$ cat src/rtl/ime_sad_decision_pkg.sv
// Shared definitions for the IME SAD decision block.
// Widths, partition field indices (packed-output order) and the FSM state type.
// Also a helper that widens one 4x4 SAD to the partition SAD width.
package ime_sad_decision_pkg;

    localparam int SAD4X4_LEN = 12;
    localparam int SAD4X4_NUM = 16;
    localparam int PART_NUM   = 9;
    localparam int MV_W       = 8;
    localparam int SADP_LEN   = SAD4X4_LEN + 4;

    // Field index of each partition in best_sad_o / best_mv_o.
    localparam int P8X8_0  = 0;
    localparam int P8X8_1  = 1;
    localparam int P8X8_2  = 2;
    localparam int P8X8_3  = 3;
    localparam int P16X8_T = 4;
    localparam int P16X8_B = 5;
    localparam int P8X16_L = 6;
    localparam int P8X16_R = 7;
    localparam int P16X16  = 8;

    typedef enum logic [1:0] {
        StIdle,
        StSearch,
        StDrain
    } state_t;

    function automatic logic [SADP_LEN-1:0] zext_sad4(input logic [SAD4X4_LEN-1:0] v);
        return SADP_LEN'(v);
    endfunction

endpackage

$ cat src/rtl/ime_sad_merge.sv
// Combinational 16 -> 9 partition adder tree.
// Ports:
//   sad4x4   - 16 packed 4x4 SADs, index k = i*4 + j (i = 8x8 block, j = 4x4 inside it)
//   sad_part - 9 packed partition SADs in partition field order
// SADP_LEN leaves enough headroom that none of the sums can wrap.
module ime_sad_merge
    import ime_sad_decision_pkg::*;
(
    input  logic [SAD4X4_NUM*SAD4X4_LEN-1:0] sad4x4,
    output logic [PART_NUM*SADP_LEN-1:0]     sad_part
);

    logic [SADP_LEN-1:0] b8 [4];

    always_comb begin
        for (int i = 0; i < 4; i++) begin
            b8[i] = '0;
            for (int j = 0; j < 4; j++) begin
                b8[i] = b8[i] + zext_sad4(sad4x4[(4*i+j)*SAD4X4_LEN +: SAD4X4_LEN]);
            end
        end
    end

    always_comb begin
        sad_part = '0;
        sad_part[P8X8_0*SADP_LEN  +: SADP_LEN] = b8[0];
        sad_part[P8X8_1*SADP_LEN  +: SADP_LEN] = b8[1];
        sad_part[P8X8_2*SADP_LEN  +: SADP_LEN] = b8[2];
        sad_part[P8X8_3*SADP_LEN  +: SADP_LEN] = b8[3];
        sad_part[P16X8_T*SADP_LEN +: SADP_LEN] = b8[0] + b8[1];
        sad_part[P16X8_B*SADP_LEN +: SADP_LEN] = b8[2] + b8[3];
        sad_part[P8X16_L*SADP_LEN +: SADP_LEN] = b8[0] + b8[2];
        sad_part[P8X16_R*SADP_LEN +: SADP_LEN] = b8[1] + b8[3];
        sad_part[P16X16*SADP_LEN  +: SADP_LEN] = b8[0] + b8[1] + b8[2] + b8[3];
    end

endmodule

$ cat src/rtl/ime_sad_decision.sv
// IME SAD decision: merges each candidate's 16 4x4 SADs into 9 partition SADs
// and keeps the per-partition minimum SAD and its MV over one MB search window.
// Ports:
//   clk, rstn   - clock, asynchronous active-low reset
//   start_i     - begin a new search (honoured only when idle)
//   valid_i     - candidate present on sad4x4_i / mv_*_i (honoured only while searching)
//   last_i      - with valid_i: final candidate of the window
//   sad4x4_i    - 16 packed 4x4 SADs
//   mv_x_i/y_i  - signed candidate MV
//   busy_o      - search in progress
//   done_o      - one-cycle pulse, best_* final
//   best_sad_o  - 9 packed partition minima
//   best_mv_o   - 9 packed {mv_y, mv_x}, same order
// Two-stage pipeline: stage 1 registers the merged sums, stage 2 compares/updates.
module ime_sad_decision
    import ime_sad_decision_pkg::*;
(
    input  logic                             clk,
    input  logic                             rstn,
    input  logic                             start_i,
    input  logic                             valid_i,
    input  logic                             last_i,
    input  logic [SAD4X4_NUM*SAD4X4_LEN-1:0] sad4x4_i,
    input  logic signed [MV_W-1:0]           mv_x_i,
    input  logic signed [MV_W-1:0]           mv_y_i,
    output logic                             busy_o,
    output logic                             done_o,
    output logic [PART_NUM*SADP_LEN-1:0]     best_sad_o,
    output logic [PART_NUM*2*MV_W-1:0]       best_mv_o
);

    state_t state_q, state_d;

    logic                         accept;
    logic                         init_best;
    logic [PART_NUM*SADP_LEN-1:0] merged;

    logic                         s1_valid_q;
    logic [PART_NUM*SADP_LEN-1:0] s1_sad_q;
    logic [2*MV_W-1:0]            s1_mv_q;

    assign accept    = (state_q == StSearch) && valid_i;
    assign init_best = (state_q == StIdle) && start_i;

    // ---------------- FSM ----------------
    always_ff @(posedge clk or negedge rstn) begin
        if (!rstn) begin
            state_q <= StIdle;
        end else begin
            state_q <= state_d;
        end
    end

    always_comb begin
        state_d = state_q;
        busy_o  = 1'b0;
        done_o  = 1'b0;
        unique case (state_q)
            StIdle: begin
                if (start_i) begin
                    state_d = StSearch;
                end
            end
            StSearch: begin
                busy_o = 1'b1;
                if (valid_i && last_i) begin
                    state_d = StDrain;
                end
            end
            StDrain: begin
                // Once stage 1 is empty the last beat has reached the best registers.
                if (!s1_valid_q) begin
                    done_o  = 1'b1;
                    state_d = StIdle;
                end else begin
                    busy_o = 1'b1;
                end
            end
            default: state_d = StIdle;
        endcase
    end

    // ---------------- Stage 1: merge ----------------
    ime_sad_merge u_merge (
        .sad4x4   (sad4x4_i),
        .sad_part (merged)
    );

    always_ff @(posedge clk or negedge rstn) begin
        if (!rstn) begin
            s1_valid_q <= 1'b0;
            s1_sad_q   <= '0;
            s1_mv_q    <= '0;
        end else begin
            s1_valid_q <= accept;
            if (accept) begin
                s1_sad_q <= merged;
                s1_mv_q  <= {mv_y_i, mv_x_i};
            end
        end
    end

    // ---------------- Stage 2: per-partition compare/update ----------------
    for (genvar p = 0; p < PART_NUM; p++) begin : g_part
        logic [SADP_LEN-1:0] cand;
        logic [SADP_LEN-1:0] best_sad_q;
        logic [2*MV_W-1:0]   best_mv_q;
        logic                upd;

        assign cand = s1_sad_q[p*SADP_LEN +: SADP_LEN];
        // Strict less-than: on a tie the earlier candidate is kept.
        assign upd  = s1_valid_q && (cand < best_sad_q);

        always_ff @(posedge clk or negedge rstn) begin
            if (!rstn) begin
                best_sad_q <= '0;
                best_mv_q  <= '0;
            end else if (init_best) begin
                best_sad_q <= '1;
                best_mv_q  <= '0;
            end else if (upd) begin
                best_sad_q <= cand;
                best_mv_q  <= s1_mv_q;
            end
        end

        assign best_sad_o[p*SADP_LEN +: SADP_LEN] = best_sad_q;
        assign best_mv_o[p*2*MV_W +: 2*MV_W]      = best_mv_q;
    end

endmodule

$ cat config.mk
export PLATFORM = ihp-sg13g2
export DESIGN_NAME = ime_sad_decision
export DESIGN_NICKNAME = d
export VERILOG_FILES = /design/src/rtl/ime_sad_decision_pkg.sv /design/src/rtl/ime_sad_merge.sv /design/src/rtl/ime_sad_decision.sv
export SDC_FILE = /design/constraint.sdc
export NUM_CORES = 1
export LEC_CHECK = 0
export BUFFER_PORTS_ARGS = -buffer_cell sg13g2_buf_2
export CAP_MARGIN = 10
export CORE_ASPECT_RATIO = 0.75
export CORE_MARGIN = 25
export CORE_UTILIZATION = 40
export DETAILED_ROUTE_END_ITERATION = 10
export SETUP_SLACK_MARGIN = 0.1
export SLEW_MARGIN = 20
export SYNTH_ARGS = -nofsm -noshare
export SYNTH_HDL_FRONTEND = slang
export SYNTH_SLANG_ARGS = --single-unit
$ cat constraint.sdc
create_clock -name clk -period 5.85 [get_ports clk]
set_clock_uncertainty 0.2 [all_clocks]
set_input_delay 0.2925 -clock clk [delete_from_list [all_inputs] [get_ports clk]]
set_output_delay 0.2925 -clock clk [all_outputs]
set_load 0.02 [all_outputs]
==> flow_summary.ini <==
[outcome]
status = completed

[synthesis]
syn_area_per_cell_sq_um = 13.7
synth_ff_type = dfrbpq_1
yosysTopAreaCell = dfrbpq_1
ys_warn_count = 1
netlist_area_sq_mm = 0.0584
syn_nets = 4460
syn_inst = 4247
synth.area.top_cells = dfrbpq_1 (37%), xnor2_1 (7.6%), o21ai_1 (7.1%)
synth_seq_area_share_pct = 36.5
synth.top_cell.area_share_pct = 36.5
ys_seq_elements = 435
ys_types = 41

[sta]
slew_headroom_pct = 70.9
max_freq_mhz = 185
final_max_slew_viol_count = 0
min_period_over_period_pct = 92.5
hold_slack_ns = 0.0841
drv_fanout = 0
setup_viol = 0
finalSetupTns_ns = 0
worst_pin_slew_ns = 0.730
period_needed_ns = 5.41
rsz0062_at_grt = no
finalHoldViolCount = 0

[clock_network]
cts_resized = 0
cts_buffer_depth = 3
cts_tree = done
clkTransAtPathRegs_ns = 0.03
htreeDepth = 3
clock_latency_ns = 0.31
numCtsBuffers = 64
cts_root_buf = buf_16
cts_num_sinks = 435

[placed_design]
portBuffers = 502
hpwl_microns = 126000
place_congestion = 0.563

[setup_path]
crit_slowest_cell = a221oi_1
cp_max_fo = 8
critPathRequiredTime_ns = 5.83
cp_slowest_stage_delay_ns = 0.36
critPathLaunchType = input port
cp.arrival_ns = 5.39
cp-end-kind = flip-flop
worst-setup-path-type = in -> reg
critPathLaunch = sad4x4_i[13]
r2r-start = g_part[6].best_sad_q[0]$_DFFE_PN0P_

[die]
die_h_microns = 381
die_w_microns = 491
start_util_pct = 40.3
core-area_sq_mm = 0.145
ios = 503
rows = 87
dieArea_sq_mm = 0.187
n_tap_cell = 0

[route]
drc = 0
ant_nets = 0
top_layer = Metal5
wl_metal2_microns = 73500
routed_wl_microns = 153000
routedWlPerCell_microns = 32.9
num_vias = 29400
wl_metal4_microns = 3510
first_pass_iters = 5
route.metal3.wl_microns = 75500
vias_per_cell = 6.35
first_iter_violations = 1537

[grt]
grt_max_degree = 9
grt_first_pass_wirelength_microns = 219000
gr-usage-all-layers_pct = 10.1
grt_overflow_total = 0
antenna_found_initial = 0
grt_pass1_vias = 29300

[job]
max_cap_viol_count = 0

[layout]
drive_gt1_share_pct = 12.8
ff_latch_area_sq_mm = 0.0213
nets = 4846
area_delta_synth_final_pct = 9.94
multiInputGateArea_sq_mm = 0.0318
fillers = 8911
diodes = 0

[power_and_ir_drop]
ir_drop_mv = 12.1
p_leak_nw = 5390
powerDensity_mw_per_mm2 = 300

[min_path]
min_path_type = reg -> reg
worstHoldStart = s1_sad_q[97]$_DFFE_PN0P_
registers in the layout, summed over array words and instances (netlist names):
| register | flops |
|---|---|
| s1_valid_q | 1 |
| g_part.best_mv_q | 144 |
| state_q | 2 |
| s1_sad_q | 132 |
| s1_mv_q | 16 |
| g_part.best_sad_q | 140 |
final timing paths:
path	end	slack [ns]	depth (start not counted)
setup / recovery	s1_sad_q[142]$_DFFE_PN0P_	0.44	26
min in group asynchronous	g_part[6].best_mv_q[11]$_DFFE_PN0P_	0.44	2
max in group asynchronous	s1_sad_q[106]$_DFFE_PN0P_	3.47	8
hold reg to reg	s1_sad_q[97]$_DFFE_PN0P_	0.08	2
setup reg to reg	g_part[6].best_sad_q[12]$_DFFE_PN0P_	1.84	27
hold / removal	s1_sad_q[97]$_DFFE_PN0P_	0.08	2
cell usage in the layout (no fill, tap or decap), types with 67 or more instances in the layout:
| master | Yosys | layout |
|---|---|---|
| nand2b_1 | 110 | 110 |
| xnor2_1 | 307 | 307 |
| nand2_1 | 476 | 476 |
| buf_1 | 393 | 313 |
| and2_1 | 163 | 163 |
| a221oi_1 | 93 | 93 |
| a21oi_1 | 307 | 307 |
| or2_1 | 71 | 71 |
| mux2_1 | 138 | 138 |
| xor2_1 | 95 | 95 |
| inv_1 | 161 | 162 |
| nor2_1 | 329 | 329 |
| nand3_1 | 141 | 141 |
| a21o_1 | 67 | 67 |
| buf_2 | 79 | 503 |
| o21ai_1 | 456 | 456 |
| dfrbpq_1 | 435 | 435 |
| nor2b_1 | 101 | 101 |
cells in the mapped netlist (95+ instances only):
library cell	instances
and2_1	163
dfrbpq_1	435
nand2b_1	110
mux2_1	138
buf_1	393
xor2_1	95
xnor2_1	307
nor2_1	329
inv_1	161
nand2_1	476
a21oi_1	307
o21ai_1	456
nand3_1	141
nor2b_1	101
layer usage:
metal,global-route usage (%),up-vias
Metal1,-,15200
Metal2,22.4,13600
Metal3,18.3,572
Metal5,0,-
Metal4,0.141,17
layout make-up:
| class | instances | share of cell area [%] |
|---|---|---|
| multi-input combinational | 3133 | 49.6 |
| sequential | 435 | 33.2 |
| timing repair buffer | 837 | 11.2 |
| clock buffer | 65 | 4.59 |
| inverter | 162 | 1.38 |
| clock inverter | 3 | 0.0311 |
worst max-delay path: cells and delay by family:
family                    cells  cell delay [ns]
muxes                         1             0.10
xor gates and xnor gates      4             0.89
and+or+nand+nor               7             1.25
buffers and inverters         1             0.07
AOI/OAI and AO/OA            13             2.78
logic make-up (layout without fill, tap and decap cells):
family,count (synthesis),in the layout,share of synthesized area (%)
mux,138,138,4.29
simple gates,1617,1617,23.6
compound gates,976,976,16.6
flops,435,435,36.5
xor+xnor,402,402,10.0
buf+inv,679,1067,8.95
per-stage QoR:
| stage | cells | worst slack [ns] | utilization, % | instance area (sq um) | power, mW |
|---|---|---|---|---|---|
| 4_1_cts | 4631 | 0.626 | 44.3 | 64200 | 19.2 |
| 6_report | 4635 | 0.437 | 44.3 | 64200 | 19.3 |
| 2_1_floorplan | 4247 | 1.39 | - | 58400 | 13.7 |
| 3_3_place_gp | 4542 | 0.438 | 42.0 | 60800 | 16.4 |
| 5_1_grt | 4635 | 0.111 | 44.3 | 64200 | 20.4 |
| 3_5_place_dp | 4542 | 0.288 | 42.0 | 60800 | 16.6 |
power by group:
| part | total (mW) | switching [mW] | internal (mW) |
|---|---|---|---|
| sequential | 6.80 | 0.856 | 5.95 |
| combinational | 9.91 | 6.02 | 3.89 |
| clock | 2.54 | 0.915 | 1.62 |
| total | 19.3 | 7.79 | 11.5 |
what timing repair did:
item                                    CTS  global route
endpoints found under the setup margin    0             1
setup buffers                             0             4
endpoints found under the hold margin    20             0
hold buffers                             21             0
Note: power is estimated with default switching activity, not from simulation.
